This run uses the IHP SG13G2 PDK with a modified .lib file. The gates' delay, capacitance and power values were changed, so the results differ from those of the original IHP SG13G2. The other PDK files (.lef, .gds, wire RC) are unchanged.

===== src/rtl/icache_refill.sv =====
// Instruction-cache line refill engine.
// On a miss, fetches the four words of the missing 8-byte line from
// instruction memory over a req/ack handshake, then presents the
// assembled 64-bit line and its base address to the cache for one cycle.
module icache_refill #(
    parameter int ADDR_W     = 16,
    parameter int WORD_W     = 16,
    parameter int LINE_WORDS = 4
) (
    input  logic                         clk,
    input  logic                         rst_n,
    input  logic                         miss_req,
    input  logic [ADDR_W-1:0]            miss_addr,
    output logic                         busy,
    output logic                         mem_req,
    output logic [ADDR_W-1:0]            mem_addr,
    input  logic                         mem_ack,
    input  logic [WORD_W-1:0]            mem_rdata,
    output logic                         fill_valid,
    output logic [ADDR_W-1:0]            fill_addr,
    output logic [WORD_W*LINE_WORDS-1:0] fill_line
);

    typedef enum logic [1:0] {
        IDLE = 2'd0,
        READ = 2'd1,
        FILL = 2'd2
    } state_t;

    state_t              state;
    logic [ADDR_W-4:0]   line_tag;
    logic [1:0]          cnt;
    logic [1:0]          cnt_nxt;
    logic [WORD_W-1:0]   slot [0:LINE_WORDS-1];

    // The byte offset within a line is irrelevant: refills always start at word 0.
    logic unused_offset_bits;
    assign unused_offset_bits = ^miss_addr[2:0];

    // Word counter wraps inside the line so addresses never carry into the tag.
    assign cnt_nxt = cnt + 2'd1;

    // Refill control FSM with registered handshake and fill outputs.
    always_ff @(posedge clk or negedge rst_n) begin
        if (!rst_n) begin
            state      <= IDLE;
            cnt        <= 2'd0;
            line_tag   <= '0;
            busy       <= 1'b0;
            mem_req    <= 1'b0;
            mem_addr   <= '0;
            fill_valid <= 1'b0;
            fill_addr  <= '0;
            fill_line  <= '0;
        end else begin
            case (state)
                IDLE: begin
                    fill_valid <= 1'b0;
                    if (miss_req) begin
                        state    <= READ;
                        line_tag <= miss_addr[ADDR_W-1:3];
                        cnt      <= 2'd0;
                        busy     <= 1'b1;
                        mem_req  <= 1'b1;
                        mem_addr <= {miss_addr[ADDR_W-1:3], 3'b000};
                    end
                end
                READ: begin
                    if (mem_ack) begin
                        if (cnt == 2'd3) begin
                            state      <= FILL;
                            mem_req    <= 1'b0;
                            fill_valid <= 1'b1;
                            fill_addr  <= {line_tag, 3'b000};
                            fill_line  <= {slot[0], slot[1], slot[2], mem_rdata};
                        end else begin
                            cnt      <= cnt_nxt;
                            mem_addr <= {line_tag, cnt_nxt, 1'b0};
                        end
                    end
                end
                FILL: begin
                    state      <= IDLE;
                    fill_valid <= 1'b0;
                    busy       <= 1'b0;
                end
                default: begin
                    state      <= IDLE;
                    busy       <= 1'b0;
                    mem_req    <= 1'b0;
                    fill_valid <= 1'b0;
                end
            endcase
        end
    end

    // Word staging buffer; stale contents are never exposed because
    // fill_line is only loaded after all four words of the current line arrive.
    always_ff @(posedge clk) begin
        if (state == READ && mem_ack) begin
            slot[cnt] <= mem_rdata;
        end
    end

endmodule

===== config.mk =====
export PLATFORM = ihp-sg13g2
export DESIGN_NAME = icache_refill
export DESIGN_NICKNAME = d
export VERILOG_FILES = /design/src/rtl/icache_refill.sv
export SDC_FILE = /design/constraint.sdc
export NUM_CORES = 1
export LEC_CHECK = 0
export BUFFER_PORTS_ARGS = -buffer_cell sg13g2_buf_4
export CORE_ASPECT_RATIO = 0.7
export CORE_MARGIN = 24
export CORE_UTILIZATION = 55
export CTS_CLUSTER_SIZE = 8
export DETAILED_ROUTE_END_ITERATION = 10
export GPL_ROUTABILITY_DRIVEN = 0
export HOLD_SLACK_MARGIN = 0.15
export LIB_FILES = /design/modified/sg13g2_stdcell_typ_1p20V_25C.lib
export PLACE_DENSITY = 0.82
export SLEW_MARGIN = 20
export SYNTH_ARGS = -nofsm -noshare
export SYNTH_HDL_FRONTEND = slang
export SYNTH_SLANG_ARGS = --single-unit

===== constraint.sdc =====
create_clock -name clk -period 1.7 [get_ports clk]
set_input_delay 0.255 -clock clk [delete_from_list [all_inputs] [get_ports clk]]
set_output_delay 0.255 -clock clk [all_outputs]
set_load 0.02 [all_outputs]

===== ihp-sg13g2_excerpts/config.mk =====
# From ihp-sg13g2/config.mk (excerpt)
# A value set with ?= is a default, which the design's own settings replace.
export DONT_USE_CELLS += \
sg13g2_lgcp_1 \
sg13g2_sighold \
sg13g2_slgcp_1 \
sg13g2_dfrbp_2
export MIN_ROUTING_LAYER    ?= Metal2
export MAX_ROUTING_LAYER    ?= Metal5

===== ihp-sg13g2_excerpts/tech.lef =====
# From ihp-sg13g2/lef/sg13g2_tech.lef (excerpt)
LAYER Metal2
  TYPE ROUTING ;
  DIRECTION VERTICAL ;
  PITCH 0.48 ;
  WIDTH 0.20 ;
END Metal2
LAYER Metal3
  TYPE ROUTING ;
  DIRECTION HORIZONTAL ;
  PITCH 0.42 ;
  WIDTH 0.20 ;
END Metal3
LAYER Metal4
  TYPE ROUTING ;
  DIRECTION VERTICAL ;
  PITCH 0.48 ;
  WIDTH 0.20 ;
END Metal4
LAYER Metal5
  TYPE ROUTING ;
  DIRECTION HORIZONTAL ;
  PITCH 0.42 ;
  WIDTH 0.20 ;
END Metal5
# From ihp-sg13g2/lef/sg13g2_stdcell.lef (excerpt)
SITE CoreSite
  CLASS CORE ;
  SIZE 0.48 BY 3.78 ;
END CoreSite

===== ihp-sg13g2_excerpts/setRC.tcl =====
# From ihp-sg13g2/setRC.tcl (excerpt)
# Resistance in kohm and capacitance in pF, per um of wire. Final timing uses extracted values instead.
set_layer_rc -layer Metal2 -resistance 2.53519E-03 -capacitance 1.69121E-04
set_layer_rc -layer Metal3 -resistance 1.54329E-03 -capacitance 1.82832E-04
set_layer_rc -layer Metal4 -resistance 6.31424E-04 -capacitance 1.66454E-04
set_layer_rc -layer Metal5 -resistance 6.84051E-04 -capacitance 8.57431E-05
set_wire_rc -signal -resistance 2.07259E-03 -capacitance 1.73072E-04
set_wire_rc -clock -resistance 2.48603E-03 -capacitance 1.44812E-04

===== ihp-sg13g2_excerpts/modified/cells.lib =====
/* modified .lib (not the original values) */
/* Excerpt of the modified library that the flow read. Cells: for some kinds of gate, the type with
   the most total area after synthesis of the first run. It also covers part of the worst setup path
   after synthesis of the first run. Some of that path's arcs have their delay table, with only the
   index points near the path's slews and loads. Of an arc's conditions, only those that set its
   delay on the path are kept. The other tables are samples, cut to their first index points. Other
   cells, attributes and tables are omitted. */
/* /design/modified/sg13g2_stdcell_typ_1p20V_25C.lib (modified) */
library (sg13g2_stdcell_typ_1p20V_25C) {
  delay_model : table_lookup;
  capacitive_load_unit (1,pf);
  leakage_power_unit : "1pW";
  time_unit : "1ns";
  voltage_unit : "1V";
  input_threshold_pct_fall : 50;
  input_threshold_pct_rise : 50;
  nom_voltage : 1.2;
  output_threshold_pct_fall : 50;
  output_threshold_pct_rise : 50;
  slew_lower_threshold_pct_fall : 20;
  slew_lower_threshold_pct_rise : 20;
  slew_upper_threshold_pct_fall : 80;
  slew_upper_threshold_pct_rise : 80;
  power_lut_template (POWER_7x7ds1) {
    variable_1 : input_transition_time;
    variable_2 : total_output_net_capacitance;
  }
  lu_table_template (TIMING_DELAY_7x7ds1) {
    variable_1 : input_net_transition;
    variable_2 : total_output_net_capacitance;
  }
  power_lut_template (passive_POWER_7x1ds1) {
    variable_1 : input_transition_time;
  }
  cell (sg13g2_a221oi_1) {
    area : 14.5152;
    cell_leakage_power : 228.891;
    pin (Y) {
      direction : "output";
      function : "!((A1*A2)+(B1*B2)+C1)";
      max_capacitance : 0.3;
      timing () {
        related_pin : "A1";
        timing_sense : negative_unate;
        timing_type : combinational;
        cell_rise (TIMING_DELAY_7x7ds1) {
          index_1 ("0.0186, 0.0966, 0.174");
          index_2 ("0.001, 0.0234");
          values ( \
            "0.186883, 0.537863", \
            "0.23649, 0.59115", \
            "0.270919, 0.631318" \
          );
        }
      }
    }
    pin (A1) {
      direction : "input";
      capacitance : 0.00305555;
    }
    pin (A2) {
      direction : "input";
      capacitance : 0.00309254;
    }
    pin (B1) {
      direction : "input";
      capacitance : 0.00301227;
    }
    pin (B2) {
      direction : "input";
      capacitance : 0.00311121;
    }
    pin (C1) {
      direction : "input";
      capacitance : 0.00294158;
    }
  }
  cell (sg13g2_and2_1) {
    area : 9.072;
    cell_leakage_power : 155.499;
    pin (X) {
      direction : "output";
      function : "(A*B)";
      max_capacitance : 0.3;
      timing () {
        related_pin : "A";
        timing_sense : positive_unate;
        timing_type : combinational;
        cell_rise (TIMING_DELAY_7x7ds1) {
          index_1 ("0.0186, 0.0966");
          index_2 ("0.001, 0.0234, 0.039");
          values ( \
            "0.0649715, 0.13238, 0.175209", \
            "0.0965175, 0.16488, 0.207635" \
          );
        }
      }
    }
    pin (A) {
      direction : "input";
      capacitance : 0.00272054;
    }
    pin (B) {
      direction : "input";
      capacitance : 0.00271365;
    }
  }
  cell (sg13g2_buf_2) {
    area : 9.072;
    pin (X) {
      direction : "output";
      function : "A";
      max_capacitance : 0.6;
      timing () {
        related_pin : "A";
        timing_sense : positive_unate;
        timing_type : combinational;
        cell_rise (TIMING_DELAY_7x7ds1) {
          index_1 ("0.0966, 0.174");
          index_2 ("0.001, 0.0468");
          values ( \
            "0.129977, 0.228965", \
            "0.163649, 0.264696" \
          );
        }
      }
    }
    pin (A) {
      direction : "input";
      capacitance : 0.0024883;
    }
  }
  cell (sg13g2_buf_8) {
    area : 23.5872;
    cell_leakage_power : 526.444;
    pin (X) {
      direction : "output";
      function : "A";
      max_capacitance : 2.4;
      internal_power () {
        related_pin : "A";
        rise_power (POWER_7x7ds1) {
          index_1 ("0.0186, 0.0966");
          index_2 ("0.001, 0.1872");
          values ( \
            "0.036906, 0.0411269", \
            "0.036179, 0.0390997" \
          );
        }
      }
    }
    pin (A) {
      direction : "input";
      capacitance : 0.00813749;
    }
  }
  cell (sg13g2_dfrbpq_1) {
    area : 48.9888;
    cell_leakage_power : 500.306;
    pin (Q) {
      direction : "output";
      function : "IQ";
      max_capacitance : 0.3;
      timing () {
        related_pin : "CLK";
        timing_sense : non_unate;
        timing_type : rising_edge;
        cell_rise (TIMING_DELAY_7x7ds1) {
          index_1 ("0.0186, 0.0966");
          index_2 ("0.001, 0.0234, 0.039");
          values ( \
            "0.187574, 0.265867, 0.317846", \
            "0.23266, 0.311642, 0.363761" \
          );
        }
      }
    }
    pin (CLK) {
      direction : "input";
      capacitance : 0.00213265;
      internal_power () {
        rise_power (passive_POWER_7x1ds1) {
          index_1 ("0.0186, 0.0966, 0.174");
          values ( \
            "0.015576, 0.0150313, 0.0150685" \
          );
        }
      }
    }
    pin (D) {
      direction : "input";
      capacitance : 0.00109311;
    }
    pin (RESET_B) {
      direction : "input";
      capacitance : 0.00391673;
    }
    ff (IQ,IQN) {
      clear : "RESET_B'";
      clocked_on : "CLK";
      next_state : "D";
    }
  }
  cell (sg13g2_inv_1) {
    area : 5.4432;
    cell_leakage_power : 57.9629;
    pin (Y) {
      direction : "output";
      function : "!(A)";
      max_capacitance : 0.3;
      timing () {
        related_pin : "A";
        timing_sense : negative_unate;
        timing_type : combinational;
        cell_rise (TIMING_DELAY_7x7ds1) {
          index_1 ("0.0186, 0.0966, 0.174");
          index_2 ("0.001, 0.0234");
          values ( \
            "0.0333148, 0.137533", \
            "0.0645301, 0.206354", \
            "0.0801241, 0.260869" \
          );
        }
      }
    }
    pin (A) {
      direction : "input";
      capacitance : 0.00246601;
    }
  }
  cell (sg13g2_mux2_1) {
    area : 18.144;
    cell_leakage_power : 354.728;
    pin (X) {
      direction : "output";
      function : "(!S*A0)+(S*A1)";
      max_capacitance : 0.3;
      timing () {
        related_pin : "S";
        timing_sense : negative_unate;
        timing_type : combinational;
        when : "(A0 * !A1)";
        cell_fall (TIMING_DELAY_7x7ds1) {
          index_1 ("0.0186, 0.0966, 0.174");
          index_2 ("0.001, 0.0234");
          values ( \
            "0.135835, 0.20059", \
            "0.168552, 0.233237", \
            "0.189401, 0.25397" \
          );
        }
      }
      internal_power () {
        related_pin : "S";
        rise_power (POWER_7x7ds1) {
          index_1 ("0.0186, 0.0966, 0.174");
          index_2 ("0.001, 0.0234, 0.039");
          values ( \
            "0.0115275, 0.0120109, 0.0120458", \
            "0.0114115, 0.0118703, 0.0119445", \
            "0.0113719, 0.0117408, 0.011819" \
          );
        }
      }
    }
    pin (A0) {
      direction : "input";
      capacitance : 0.00294738;
    }
    pin (A1) {
      direction : "input";
      capacitance : 0.00305769;
    }
    pin (S) {
      direction : "input";
      capacitance : 0.00535333;
    }
  }
  cell (sg13g2_nand2_1) {
    area : 7.2576;
    pin (Y) {
      direction : "output";
      function : "!(A*B)";
      max_capacitance : 0.3;
      timing () {
        related_pin : "A";
        timing_sense : negative_unate;
        timing_type : combinational;
        cell_fall (TIMING_DELAY_7x7ds1) {
          index_1 ("0.0186, 0.0966, 0.174");
          index_2 ("0.001, 0.0234, 0.039");
          values ( \
            "0.0391941, 0.161385, 0.244248", \
            "0.0688106, 0.215279, 0.29923", \
            "0.0855045, 0.261557, 0.351247" \
          );
        }
      }
    }
    pin (A) {
      direction : "input";
      capacitance : 0.00305909;
    }
    pin (B) {
      direction : "input";
      capacitance : 0.00315681;
    }
  }
  cell (sg13g2_nand3b_1) {
    area : 12.7008;
    cell_leakage_power : 138.56;
    pin (Y) {
      direction : "output";
      function : "!(!A_N*B*C)";
      max_capacitance : 0.3;
    }
    pin (A_N) {
      direction : "input";
      capacitance : 0.00235591;
    }
    pin (B) {
      direction : "input";
      capacitance : 0.00315148;
    }
    pin (C) {
      direction : "input";
      capacitance : 0.00316923;
    }
  }
  cell (sg13g2_nor2_2) {
    area : 10.8864;
    pin (Y) {
      direction : "output";
      function : "!(A+B)";
      max_capacitance : 0.3;
      timing () {
        related_pin : "A";
        timing_sense : negative_unate;
        timing_type : combinational;
        cell_rise (TIMING_DELAY_7x7ds1) {
          index_1 ("0.0186, 0.0966, 0.174");
          index_2 ("0.001, 0.0234, 0.039");
          values ( \
            "0.0492433, 0.132754, 0.18945", \
            "0.0784101, 0.171122, 0.228814", \
            "0.093238, 0.200913, 0.261969" \
          );
        }
      }
    }
    pin (A) {
      direction : "input";
      capacitance : 0.00510692;
    }
    pin (B) {
      direction : "input";
      capacitance : 0.0049318;
    }
  }
  cell (sg13g2_nor3_1) {
    area : 9.072;
    cell_leakage_power : 114.101;
    pin (Y) {
      direction : "output";
      function : "!(A+B+C)";
      max_capacitance : 0.3;
    }
    pin (A) {
      direction : "input";
      capacitance : 0.00264966;
    }
    pin (B) {
      direction : "input";
      capacitance : 0.00265959;
    }
    pin (C) {
      direction : "input";
      capacitance : 0.00255091;
    }
  }
  cell (sg13g2_o21ai_1) {
    area : 9.072;
    cell_leakage_power : 111.443;
    pin (Y) {
      direction : "output";
      function : "!((A1+A2)*B1)";
      max_capacitance : 0.3;
      timing () {
        related_pin : "A1";
        timing_sense : negative_unate;
        timing_type : combinational;
        cell_rise (TIMING_DELAY_7x7ds1) {
          index_1 ("0.0186, 0.0966");
          index_2 ("0.001, 0.0234");
          values ( \
            "0.124325, 0.415946", \
            "0.177348, 0.47622" \
          );
        }
      }
    }
    pin (A1) {
      direction : "input";
      capacitance : 0.0032704;
    }
    pin (A2) {
      direction : "input";
      capacitance : 0.00324038;
    }
    pin (B1) {
      direction : "input";
      capacitance : 0.00311334;
    }
  }
  cell (sg13g2_tiehi) {
    area : 7.2576;
    cell_leakage_power : 41.2269;
    pin (L_HI) {
      direction : "output";
      function : "1";
    }
  }
}

The following results are with the modified .lib, not the original.
# Word-level counts from Yosys, hierarchy flattened
# Memory sizes are Yosys's and may differ from the RTL's. A register that Yosys moved wholly into a read port is not among the register bits.
# Cells that the tools add are included.
[op_classes]
n_reduce_logical = 13
n_addsub = 1
n_eq_ne = 7
bitwise = 2
n_mux = 22
[op_table]
columns = ["cell", "count"]
rows = [
  ["two-way mux 16 bit", 3],
  ["case mux 16 bit (2 select lines)", 1],
  ["two-way mux 2 bit", 6],
  ["two-way mux 1 bit", 8],
  ["inequality test 2 bit (second input constant)", 4],
  ["case mux 2 bit (2 select lines)", 2],
  ["AND reduction 4 bit", 2],
  ["AND reduction 2 bit", 3],
  ["AND reduction 3 bit", 2],
  ["== test 2 bit (second input constant)", 2],
  ["logical NOT 1 bit", 3],
  ["case mux 1 bit (3 select lines)", 1],
  ["adder 2 x 1 -> 2 bit (second input constant)", 1],
  ["== test 2 x 1 -> 1 bit (second input constant)", 1],
  ["logical NOT 2 bit", 1],
  ["inverter 1 bit", 2],
  ["case mux 1 bit (2 select lines)", 1],
  ["nonzero test 2 bit", 1],
  ["logical AND 1 bit", 1],
]
[word_totals]
mem_count = 1
ram_bits = 64
ff_bits = 113
[memory_table]
columns = ["memory", "words", "width", "rd", "rd_ports_with_merged_regs", "write_ports", "line", "source"]
rows = [
  ["slot", 4, 16, 3, 3, 1, "34", "logic [WORD_W-1:0] slot [0:LINE_WORDS-1];"],
]

# Longest topological paths before layout
# Gate-level depths: netlist of the first run.
[depth]
word_depth = 4
mapped_depth = 8
ltp_nobuf = 3

# Worst setup path after synthesis of the first run
# Ideal clock, no wire load.
[synth_path]
path_type = "flip-flop to flip-flop"
startpoint = "register cnt[0]"
endpoint = "register fill_addr[10]"
slack_ns = 0.307
arrival_time_ns = 1.247
setup_time_ns = 0.146
required_ns = 1.554
stages_incl_launch_ff = 8
cell_sequence = "dfrbpq_1 buf_2 nand2_1 nor2_2 buf_8 buf_16 buf_16 mux2_1"
[synth_via]
elab_chain_len = 2
[synth_rtl]
columns = ["item", "line", "source"]
rows = [
  ["start, declared", "32", "logic [1:0] cnt;"],
  ["start signal, assigned", "77", "cnt <= cnt_nxt;"],
  ["== test 2 bit", "70", "if (cnt == 2'd3) begin"],
  ["AND reduction 3 bit (no line)", "-", ""],
  ["end signal, assigned", "74", "fill_addr <= {line_tag, 3'b000};"],
  ["end, declared", "20", "output logic [ADDR_W-1:0] fill_addr,"],
]
# Every way passes these cells.
# A chain may end at the register's enable or synchronous reset.

# Worst setup path after layout of the first run
[layout_path]
startpoint = "input port miss_req"
endpoint = "register mem_addr[11]"
[layout_via]
elab_chain_len = 2
[layout_rtl]
columns = ["item", "line", "source"]
rows = [
  ["start, declared", "12", "input logic miss_req,"],
  ["inequality test 2 bit (no line)", "-", ""],
  ["AND reduction 4 bit (no line)", "-", ""],
  ["end signal, assigned", "65", "mem_addr <= {miss_addr[ADDR_W-1:3], 3'b000};"],
  ["end signal, assigned", "78", "mem_addr <= {line_tag, cnt_nxt, 1'b0};"],
  ["end, declared", "16", "output logic [ADDR_W-1:0] mem_addr,"],
]
# Every way passes these cells.

# Cells and area after synthesis of the first run, for the excerpt's cell types
[synth_cell_usage]
columns = ["cell", "count", "total_area_um2"]
rows = [
  ["dfrbpq_1", 158, 7740.2],
  ["mux2_1", 138, 2503.9],
  ["buf_8", 12, 283.0],
  ["a221oi_1", 13, 188.7],
  ["nor3_1", 17, 154.2],
  ["buf_2", 10, 90.7],
  ["nand3b_1", 3, 38.1],
  ["nand2_1", 4, 29.0],
  ["o21ai_1", 3, 27.2],
  ["nor2_2", 2, 21.8],
  ["and2_1", 2, 18.1],
  ["inv_1", 3, 16.3],
  ["tiehi", 1, 7.3],
  ["types not in the excerpt (11)", 52, 633.2],
  ["total", 418, 11751.9],
]

# Worst setup path after synthesis of the first run, arc by arc
# Ideal clock, no wire load.
[synth_path_start]
path_type = "flip-flop to flip-flop"
launch_clock_arrival_ns = 0.0000
[synth_path_arcs]
columns = ["cell", "arc", "edges", "input_slew_ns", "fanout", "load_cap_pF", "cell_delay_ns", "t_out_ns"]
rows = [
  ["dfrbpq_1", "CLK -> Q", "rise -> rise", 0.0000, 2, 0.0225, 0.2519, 0.2519],
  ["buf_2", "A -> X", "rise -> rise", 0.1198, 9, 0.0255, 0.1932, 0.4452],
  ["nand2_1", "A -> Y", "rise -> fall", 0.0906, 3, 0.0142, 0.1517, 0.5968],
  ["nor2_2", "A -> Y", "fall -> rise", 0.1294, 1, 0.0083, 0.1169, 0.7137],
  ["buf_8", "A -> X", "rise -> rise", 0.0786, 6, 0.0578, 0.1494, 0.8630],
  ["buf_16", "A -> X", "rise -> rise", 0.0613, 10, 0.0762, 0.1273, 0.9903],
  ["buf_16", "A -> X", "rise -> rise", 0.0479, 10, 0.0540, 0.1121, 1.1025],
  ["mux2_1", "S -> X", "rise -> fall", 0.0397, 1, 0.0011, 0.1450, 1.2474],
]
[synth_capture]
arrival_time_ns = 1.2474
required_ns = 1.5540
slack_ns = 0.3066

The following results are with the modified .lib, not the original.
==> flow_summary_export.csv, run 1 <==
group,metric,value,unit
timing,period_share,0.931,
grt,overflow,0,
routing,wl,23200,um
place,dpl_cell_area,13800,um^2
die,well_tap_count,0,
clock_network,cts.path.max_buffers,3,
worst_hold_path,min_path_type,"reg -> reg",
job,max-cap-violations,0,
timing,setup_tns,0,ps
critical_path,cp_cell_sequence,"dlygate4sd3_1 -> buf_4 -> nor2b_2 -> buf_2 -> a21oi_1 -> a221oi_1",
timing,finalWorstPathRequiredPeriod,1580,ps
die,die-height,170,um
final_layout,final_area,16000,um^2
routing,drtIter0Drc,217,
final_layout,antenna_cells,0,
grt,grt_pass1_wl,35200,um
logic_synthesis,synth_seq_cells,158,
die,die_area,37900,um^2
critical_path,cp-endpoint,"mem_addr[11]$_DFFE_PN0P_",
timing,finClkSkew,7.63,ps
logic_synthesis,yosysUniqueCellTypes,24,
logic_synthesis,synth_area_per_cell,28.1,um^2
logic_synthesis,synth_area,11800,um^2
die,boundaryPins,135,
clock_network,htreeDepth,5,
die,die_w,223,um
critical_path,rr_worst_depth,5,
routing,ant_nets,0,
routing,vias,4157,
critical_path,slowest_stage,"dlygate4sd3_1",
power,ir_worst_vdd,10600,uV
clock_network,cts_num_sinks,158,
logic_synthesis,yosys_warnings,1,
die,core-area,20400,um^2
final_layout,fin_nets,743,
grt,grt_max_degree,17,
critical_path,cp_max_fo,8,
timing,max_freq,632,MHz
timing,setup_viol,0,
clock_network,clock-root-buffer,"buf_8",
grt,antenna_found_initial,0,
outcome,violations,"fanout limit",
critical_path,path_class,"in -> reg",
grt,grt_use_total,0.0832,
critical_path,worstPathArrival,1890,ps
routing,drt-pass1-iter-count,4,
critical_path,cp.required,2010,ps
timing,drv_fanout,1,
die,initial_core_util,0.576,
final_layout,drive_above_1_share,0.297,
critical_path,worst_path_largest_cell_delay,500,ps
critical_path,end_kind,"flop",
critical_path,rr_endpoint,"mem_addr[4]$_DFFE_PN0P_",
clock_network,clkSlewWorstSetupHoldPaths,40,ps
critical_path,regToRegSetupSlack,140,ps
timing,tightest_slew,265,ps
critical_path,regToRegStartpoint,"state[0]$_DFFE_PN0P_",
clock_network,cts_tree,"done",
grt,grt_pass1_vias,4541,
timing,slew_headroom,0.894,
timing,hold_viol_final,0,
critical_path,crit_start,"miss_req",
logic_synthesis,syn_inst,418,
clock_network,numCtsBuffers,49,
routing,wl_per_cell,32.8,um
place,portBuffers,127,
place,dpl.hpwl,17100,um
critical_path,cp-start-kind,"primary input",
logic_synthesis,synth.yosys.seq_area_share,0.659,
die,num_rows,31,
clock_network,insertion_delay,520,ps
power,power_leakage,375,nW
routing,remaining_drc_errors,0,
worst_hold_path,min_from,"slot[2][7]$_DFFE_PP_",
outcome,outcome,"finished with violations",
power,power_density,1230,nW/um^2
routing,vias_per_cell,5.88,
final_layout,area_growth,35.8,%
timing,drv_slew,0,
## area by class of cell
class                   count  area (um^2)
fillers                   696         4450
repair buffers            223         3000
tie cells                  52          377
multi-input cells         220         3310
flip-flops and latches    158         7740
inverters                   3         16.3
clock buffers              51         1520
## logic make-up (layout without fill, tap and decap cells)
logic type	after synthesis	count (layout)	synth area share
flip-flops	158	158	0.659
multiplexers	138	138	0.213
AND/OR/NAND/NOR	49	49	0.0369
buffers and inverters	38	277	0.0587
AO/OA/AOI/OAI	33	33	0.0315
other	2	52	0.00124
## per-stage QoR
step	total power, mW	setup WS, ps	instances	util	hold slack [ps]
floorplan	13.8	307	468	-	338
global placement	15.5	-68.2	619	0.677	345
detailed placement	15.7	-203	620	0.678	349
CTS	19.7	34.7	704	0.778	352
global route	20.3	-14.5	707	0.782	365
finish	19.6	117	707	0.782	356
## repair_timing
item	in CTS	in global routing
setup buffers	1	3
endpoints found under the setup margin	16	33
endpoints found under the hold margin	93	0
hold buffers	32	0
gates resized for setup	1	9
## worst min-delay path by stage
stage                           endpoint  slack, ps  cells past startpoint
2_1_floorplan  fill_line[28]$_DFFE_PN0P_        340                      1
3_3_place_gp   fill_line[54]$_DFFE_PN0P_        340                      1
3_5_place_dp   fill_line[54]$_DFFE_PN0P_        350                      1
4_1_cts        fill_line[23]$_DFFE_PN0P_        350                      1
5_1_grt        fill_line[23]$_DFFE_PN0P_        370                      1
6_report       fill_line[23]$_DFFE_PN0P_        360                      1
## flip-flops by register name (all words and copies together), names as in the netlist
name	cells
mem_req	1
fill_addr	13
mem_addr	14
slot	48
fill_valid	1
fill_line	64
state	2
line_tag	13
busy	1
cnt	1
## report_power, final
part | switching, mW | internal [mW]
Combinational | 1.74 | 2.57
Clock | 1.11 | 2.81
Sequential | 0.743 | 10.6
## cell usage after synthesis
master,n,area share
o21ai_1,3,0.0023
inv_1,3,0.0014
nand3b_1,3,0.0032
nand2b_2,1,0.0012
buf_8,12,0.024
nor2_2,2,0.0019
and2_1,2,0.0015
mux2_1,138,0.21
nor2b_2,1,0.0011
dfrbpq_1,158,0.66
nand3_1,1,0.00077
buf_1,6,0.0037
buf_16,5,0.019
nand2_1,4,0.0025
a21oi_1,17,0.013
a221oi_1,13,0.016
nor2b_1,1,0.00077
tiehi,1,0.00062
buf_2,10,0.0077
nor3_1,17,0.013
nor2_1,15,0.0093
buf_4,2,0.0025
tielo,1,0.00062
nand2b_1,2,0.0015
## worst max-delay path, delay by kind of cell
family,cells,cell delay [ps]
simple gates,1,260
buf+inv,3,910
compound gates,2,460
## cells in the final DEF (no fill, tap or decap), types with 3 or more instances in the layout
master / synthesis / routed
a21oi_1: 17 / 17
nand3b_1: 3 / 3
o21ai_1: 3 / 3
nor2_1: 15 / 15
buf_2: 10 / 18
tiehi: 1 / 48
inv_1: 3 / 3
a221oi_1: 13 / 13
mux2_1: 138 / 138
buf_4: 2 / 132
dlygate4sd3_1: 0 / 32
dfrbpq_1: 158 / 158
buf_16: 5 / 16
buf_8: 12 / 39
tielo: 1 / 4
nand2_1: 4 / 4
nor3_1: 17 / 16
buf_1: 6 / 37
## per-layer routing
layer	vias to the layer above	part of all wire	wire [um]	track usage
Metal1	2151	-	-	-
Metal2	1923	0.55	12800	0.214
Metal3	81	0.43	9870	0.126
Metal4	2	0.025	570	0.00257
Metal5	-	0.000043	1	0
Note: power is estimated with default switching activity, not from simulation.
==> run 2: changes to the inputs <==
Settings changed: ABC_AREA set to 1, CORE_UTILIZATION 55 to 54, PLACE_DENSITY 0.82 to 0.81.
The following results are with the modified .lib, not the original.
==> run 2 against run 1 <==
The flow still finishes with violations (fanout limit). Register-to-register slack worse by 70 ps. Non-clock buffer count is 3 higher. Critical path type is now reg -> reg. Worst setup slack worse by 43 ps. Critical endpoint is now fill_line[9]$_DFFE_PN0P_.
==> flow_summary_export.csv, run 2 <==
group,metric,value,unit
grt,grtUsagemetal4,0.00117,
timing,hold_viol_final,0,
power,intPower,15.3,mW
grt,antenna_found_initial,0,
logic_synthesis,synth_area,11500,um^2
final_layout,area_growth,37.5,%
grt,grt_use_total,0.0833,
logic_synthesis,synth_largest_area_cell,"dfrbpq_1",
power,power_leakage,369,nW
timing,holdWs,184,ps
routing,remaining_drc_errors,0,
timing,finalWorstPathRequiredPeriod,1630,ps
die,boundaryPins,135,
final_layout,nFillCells,729,
worst_hold_path,min_path_type,"in -> reg",
timing,slew_headroom,0.887,
logic_synthesis,ys_top_cells_by_area,"dfrbpq_1 (67%), nor2_1 (9.5%), a21oi_1 (8.1%), mux2_1 (7.6%), buf_8 (1.8%)",
power,power_density,1200,nW/um^2
critical_path,rr_worst_depth,8,
routing,wl,22900,um
power,pwr-share-clk,0.204,
timing,finClkSkew,7.31,ps
routing,drtIter0Drc,274,
clock_network,clkSlewWorstSetupHoldPaths,30,ps
grt,grt_pass1_vias,5125,
logic_synthesis,syn_inst,554,
timing,tightest_slew,284,ps
grt,grt_pass1_wl,36000,um
die,core-area,20400,um^2
final_layout,final_common_cell,"dfrbpq_1",
clock_network,post-cts-setup-buffer-count,0,
critical_path,worstPathArrival,1980,ps
timing,setup_viol,0,
routing,ant_nets,0,
final_layout,reg.largest.list,"fill_line (64), slot (48), mem_addr (14)",
timing,period_share,0.956,
worst_hold_path,holdPathStages,3,
outcome,violations,"fanout limit",
final_layout,antenna_cells,0,
die,die_area,37900,um^2
grt,use_metal2,0.219,
routing,wl_per_cell,27.1,um
logic_synthesis,synth_common_cells,"dfrbpq_1 (158), nor2_1 (151), a21oi_1 (103)",
die,num_rows,31,
critical_path,cp_max_fo,8,
final_layout,final_area,15900,um^2
final_layout,layout_common_cells,"dfrbpq_1 (158), nor2_1 (151), buf_4 (132)",
power,ir_worst_vdd,18100,uV
power,p_sw_frac,0.199,
clock_network,cts.path.max_buffers,3,
clock_network,numCtsBuffers,49,
final_layout,largest_reg_flops,64,
place,dpl.hpwl,17300,um
logic_synthesis,synth-main-ff-cell,"dfrbpq_1",
timing,drv_slew,0,
clock_network,cts_tree,"done",
timing,max_freq,615,MHz
final_layout,fin_nets,881,
outcome,outcome,"finished with violations",
die,initial_core_util,0.565,
grt,grt.busiest_layer,"Metal2",
routing,vias,4693,
clock_network,cts_num_sinks,158,
logic_synthesis,synth_seq_cells,158,
place,dpl_cell_area,13900,um^2
timing,drv_fanout,1,
critical_path,cp.required,2060,ps
clock_network,htreeDepth,5,
critical_path,cp-start-kind,"flop",
job,max-cap-violations,0,
logic_synthesis,yosysTopAreaCellShare,0.671,
grt,grt_max_degree,17,
routing,drt-pass1-iter-count,4,
clock_network,clock-root-buffer,"buf_8",
grt,grt.metal3_usage,0.124,
routing,vias_per_cell,5.55,
place,portBuffers,127,
logic_synthesis,yosys_warnings,1,
die,die-height,170,um
grt,overflow,0,
critical_path,regToRegSetupSlack,70,ps
logic_synthesis,synth.yosys.seq_area_share,0.671,
critical_path,path_class,"reg -> reg",
timing,rsz0062_at_grt,"yes",
clock_network,insertion_delay,530,ps
power,p_seq_frac,0.581,
final_layout,regMostFlops,"fill_line",
power,p_switching,3.79,mW
logic_synthesis,synth.most_common_cell,"dfrbpq_1",
logic_synthesis,synth_area_per_cell,20.8,um^2
power,p_comb_frac,0.215,
critical_path,end_kind,"flop",
final_layout,drive_above_1_share,0.246,
die,die_w,223,um
logic_synthesis,yosysUniqueCellTypes,21,
die,well_tap_count,0,
[run 2: cells by family after synthesis]
| group | share of synthesized area |
|---|---|
| buf+inv | 0.0584 |
| flops | 0.671 |
| mux | 0.0755 |
| simple gates | 0.111 |
| compound gates | 0.0829 |
| other cells | 0.00126 |
[run 2: through the flow]
stage / setup slack, ps / util / setup TNS (ps) / total power [mW] / std cells
after global routing: -71.2 / 0.777 / -142 / 19.8 / 845
after CTS: 64.5 / 0.776 / 0 / 19.2 / 845
after global placement: 162 / 0.679 / 0 / 15.0 / 766
after detailed placement: 62.4 / 0.679 / 0 / 15.2 / 766
after floorplan: 443 / - / 0 / 13.2 / 604
final: 74.4 / 0.777 / 0 / 19.1 / 845
[run 2: repair_timing]
| item | CTS | global route |
|---|---|---|
| endpoints found under the hold margin | 71 | 0 |
| resized for setup | 0 | 10 |
| setup endpoints to repair | 0 | 24 |
| hold buffers | 28 | 0 |
[run 2: path summary, 6_finish.rpt]
path | startpoint | end
worst max-delay path | state[0]$_DFFE_PN0P_ | fill_line[9]$_DFFE_PN0P_
worst min-delay path | mem_rdata[4] | slot[0][4]$_DFFE_PP_
min in group asynchronous | rst_n | line_tag[8]$_DFFE_PN0P_
worst max register to register | state[0]$_DFFE_PN0P_ | fill_line[9]$_DFFE_PN0P_
worst min register to register | slot[2][0]$_DFFE_PP_ | fill_line[16]$_DFFE_PN0P_
max in group asynchronous | rst_n | fill_line[33]$_DFFE_PN0P_
[run 2: power groups by stage]
| stage | registers, mW | clock network [mW] | logic [mW] |
|---|---|---|---|
| 2_1_floorplan | 11.5 | 0 | 1.67 |
| 3_3_place_gp | 11.1 | 0 | 3.91 |
| 4_1_cts | 11.1 | 3.92 | 4.14 |
| 3_5_place_dp | 11.1 | 0 | 4.07 |
| 6_report | 11.1 | 3.89 | 4.11 |
| 5_1_grt | 11.2 | 4.10 | 4.52 |
[run 2: cell type report]
cell class | count | area [um^2] | area share
flip-flops and latches | 158 | 7740 | 0.488
multi-input cells | 324 | 3100 | 0.196
repair buffers | 226 | 2930 | 0.185
clock buffers | 51 | 1520 | 0.0957
tie cells | 52 | 377 | 0.0238
inverters | 34 | 189 | 0.0119
[run 2: worst max-delay path, stage by stage (launching register included)]
cell	delay, ps
dfrbpq_1	250
inv_2	100
nor2_2	100
nand2_2	120
nor2_2	200
buf_4	250
buf_1	210
nor2_1	110
a21oi_1	130
[run 2: metal layers]
| layer | wire (um) | up-vias |
|---|---|---|
| Metal4 | 419 | 0 |
| Metal5 | 0 | - |
| Metal1 | - | 2467 |
| Metal2 | 13000 | 2153 |
| Metal3 | 9470 | 73 |
==> run 3: changes to the inputs <==
Settings changed: CORE_MARGIN 24 to 20.
The following results are with the modified .lib, not the original.
==> run 3 against run 2 <==
The run still ends with fanout limit unresolved. Maximum frequency grew 2.4%. Sequential share of layout area grew 0.44 points. Sequential power is essentially flat. Total power shrank 0.31%. Non-clock buffer count shrank 6. Final cell count shrank 0.71%. First-iteration DRC count shrank 37%. Clock power is essentially flat. Via count shrank 0.43%. Core utilization shrank 0.69 points. Critical endpoint is now slot[0][0]$_DFFE_PP_. Highest routed layer unchanged.
==> flow_summary_export.csv, run 3 (same netlist as run 2, synthesis figures left out) <==
group,metric,value,unit
final_layout,drive_above_1_share,0.241,
routing,remaining_drc_errors,0,
timing,hold_viol_final,0,
final_layout,area_growth,36.3,%
grt,grt_max_degree,17,
power,ir_worst_vdd,10900,uV
critical_path,regToRegStartpoint,"state[0]$_DFFE_PN0P_",
die,well_tap_count,0,
die,boundaryPins,135,
routing,vias,4673,
timing,finClkSkew,10.5,ps
die,die_w,215,um
timing,drv_fanout,1,
routing,drtIter0Drc,173,
job,max-cap-violations,0,
timing,drv_slew,0,
critical_path,worstPathArrival,1930,ps
timing,setup_viol,0,
critical_path,path_class,"reg -> reg",
outcome,outcome,"finished with violations",
timing,finalWorstPathRequiredPeriod,1590,ps
clock_network,cts.path.max_buffers,3,
die,core-area,20400,um^2
routing,drt-pass1-iter-count,4,
final_layout,regMostFlops,"fill_line",
die,initial_core_util,0.565,
place,portBuffers,127,
final_layout,fin_nets,875,
die,die-height,162,um
grt,grt_use_total,0.0880,
critical_path,cp_max_fo,8,
clock_network,post-cts-setup-buffer-count,0,
clock_network,cts_num_sinks,158,
final_layout,final_common_cell,"dfrbpq_1",
final_layout,largest_reg_flops,64,
critical_path,crit_start,"state[0]$_DFFE_PN0P_",
routing,vias_per_cell,5.57,
power,power_leakage,369,nW
routing,ant_nets,0,
outcome,violations,"fanout limit",
grt,grt_pass1_wl,35200,um
final_layout,stdcell_count,839,
die,die_area,34800,um^2
critical_path,cp.required,2040,ps
die,num_rows,31,
final_layout,reg.largest.list,"fill_line (64), slot (48), mem_addr (14)",
place,placed_cells,765,
grt,overflow,0,
grt,antenna_found_initial,0,
final_layout,layout_common_cells,"dfrbpq_1 (158), nor2_1 (151), buf_4 (132)",
clock_network,cts_tree,"done",
timing,tightest_slew,472,ps
critical_path,cp-start-kind,"flop",
final_layout,fin_util,0.770,
timing,max_freq,630,MHz
final_layout,nFillCells,768,
timing,period_share,0.934,
grt,grt_pass1_vias,4888,
timing,slew_headroom,0.812,
clock_network,numCtsBuffers,49,
clock_network,clock-root-buffer,"buf_8",
power,power_density,1210,nW/um^2
critical_path,end_kind,"flop",
place,dpl.hpwl,16600,um
final_layout,regArea,7740,um^2
routing,wl,22500,um
routing,wl_per_cell,26.8,um
clock_network,insertion_delay,530,ps
worst_hold_path,min_path_type,"in -> async",
clock_network,htreeDepth,5,
final_layout,multiInputGateArea,3110,um^2
clock_network,clkSlewWorstSetupHoldPaths,30,ps
timing,rsz0062_at_grt,"yes",
final_layout,antenna_cells,0,
-- run 3: layer usage --
metal   share of wire  track usage  vias to the layer above  wire length, um
Metal1              -            -                     2454                -
Metal2           0.56        0.232                     2147            12700
Metal3           0.42        0.131                       72             9450
Metal4          0.016            0                        0              362
Metal5              0            0                        -                0
-- run 3: worst max-delay path: stages, from the launching register on --
cell	delay (ps)
dfrbpq_1	240
inv_2	90
nor2_2	90
nand2_2	120
nor2b_1	180
buf_2	250
buf_2	210
nor2_1	90
a21oi_1	150
-- run 3: repair_timing --
action | CTS | global route
endpoints found under the hold margin | 54 | 0
hold buffers | 23 | 0
gates cloned | 0 | 0
setup endpoints to repair | 12 | 15
pin swaps | 0 | 0
resized for setup | 1 | 9
-- run 3: cell type report --
type                            instances  area share
Sequential cell                       158       0.492
Timing Repair Buffer                  220       0.177
Inverter                               34      0.0120
Multi-Input combinational cell        324       0.198
Clock buffer                           51      0.0966
Tie cell                               52      0.0240
-- run 3: power breakdown --
group	switching [mW]	internal, mW
Clock	1.10	2.81
Sequential	0.645	10.4
Combinational	2.02	2.02
-- run 3: metrics by stage --
stage | instance area, um^2 | setup TNS [ps] | power, mW | setup slack (ps) | hold WS (ps)
after detailed placement | 13800 | -13.0 | 15.1 | -10.3 | 345
after floorplan | 11900 | 0 | 13.2 | 443 | 337
after CTS | 15700 | 0 | 19.1 | 38.8 | 152
after global routing | 15700 | -53.0 | 19.7 | -30.7 | 157
final | 15700 | 0 | 19.0 | 113 | 161
after global placement | 13800 | 0 | 14.9 | 72.6 | 343
-- run 3: final timing paths --
check,endpoint,slack [ps],depth (start not counted)
max,slot[0][0]$_DFFE_PP_,110,8
min,fill_line[13]$_DFFE_PN0P_,160,2
max reg2reg,slot[0][0]$_DFFE_PP_,110,8
min reg2reg,fill_line[31]$_DFFE_PN0P_,350,1
max in group asynchronous,mem_addr[13]$_DFFE_PN0P_,1080,3
min in group clk,fill_line[11]$_DFFE_PN0P_,160,3
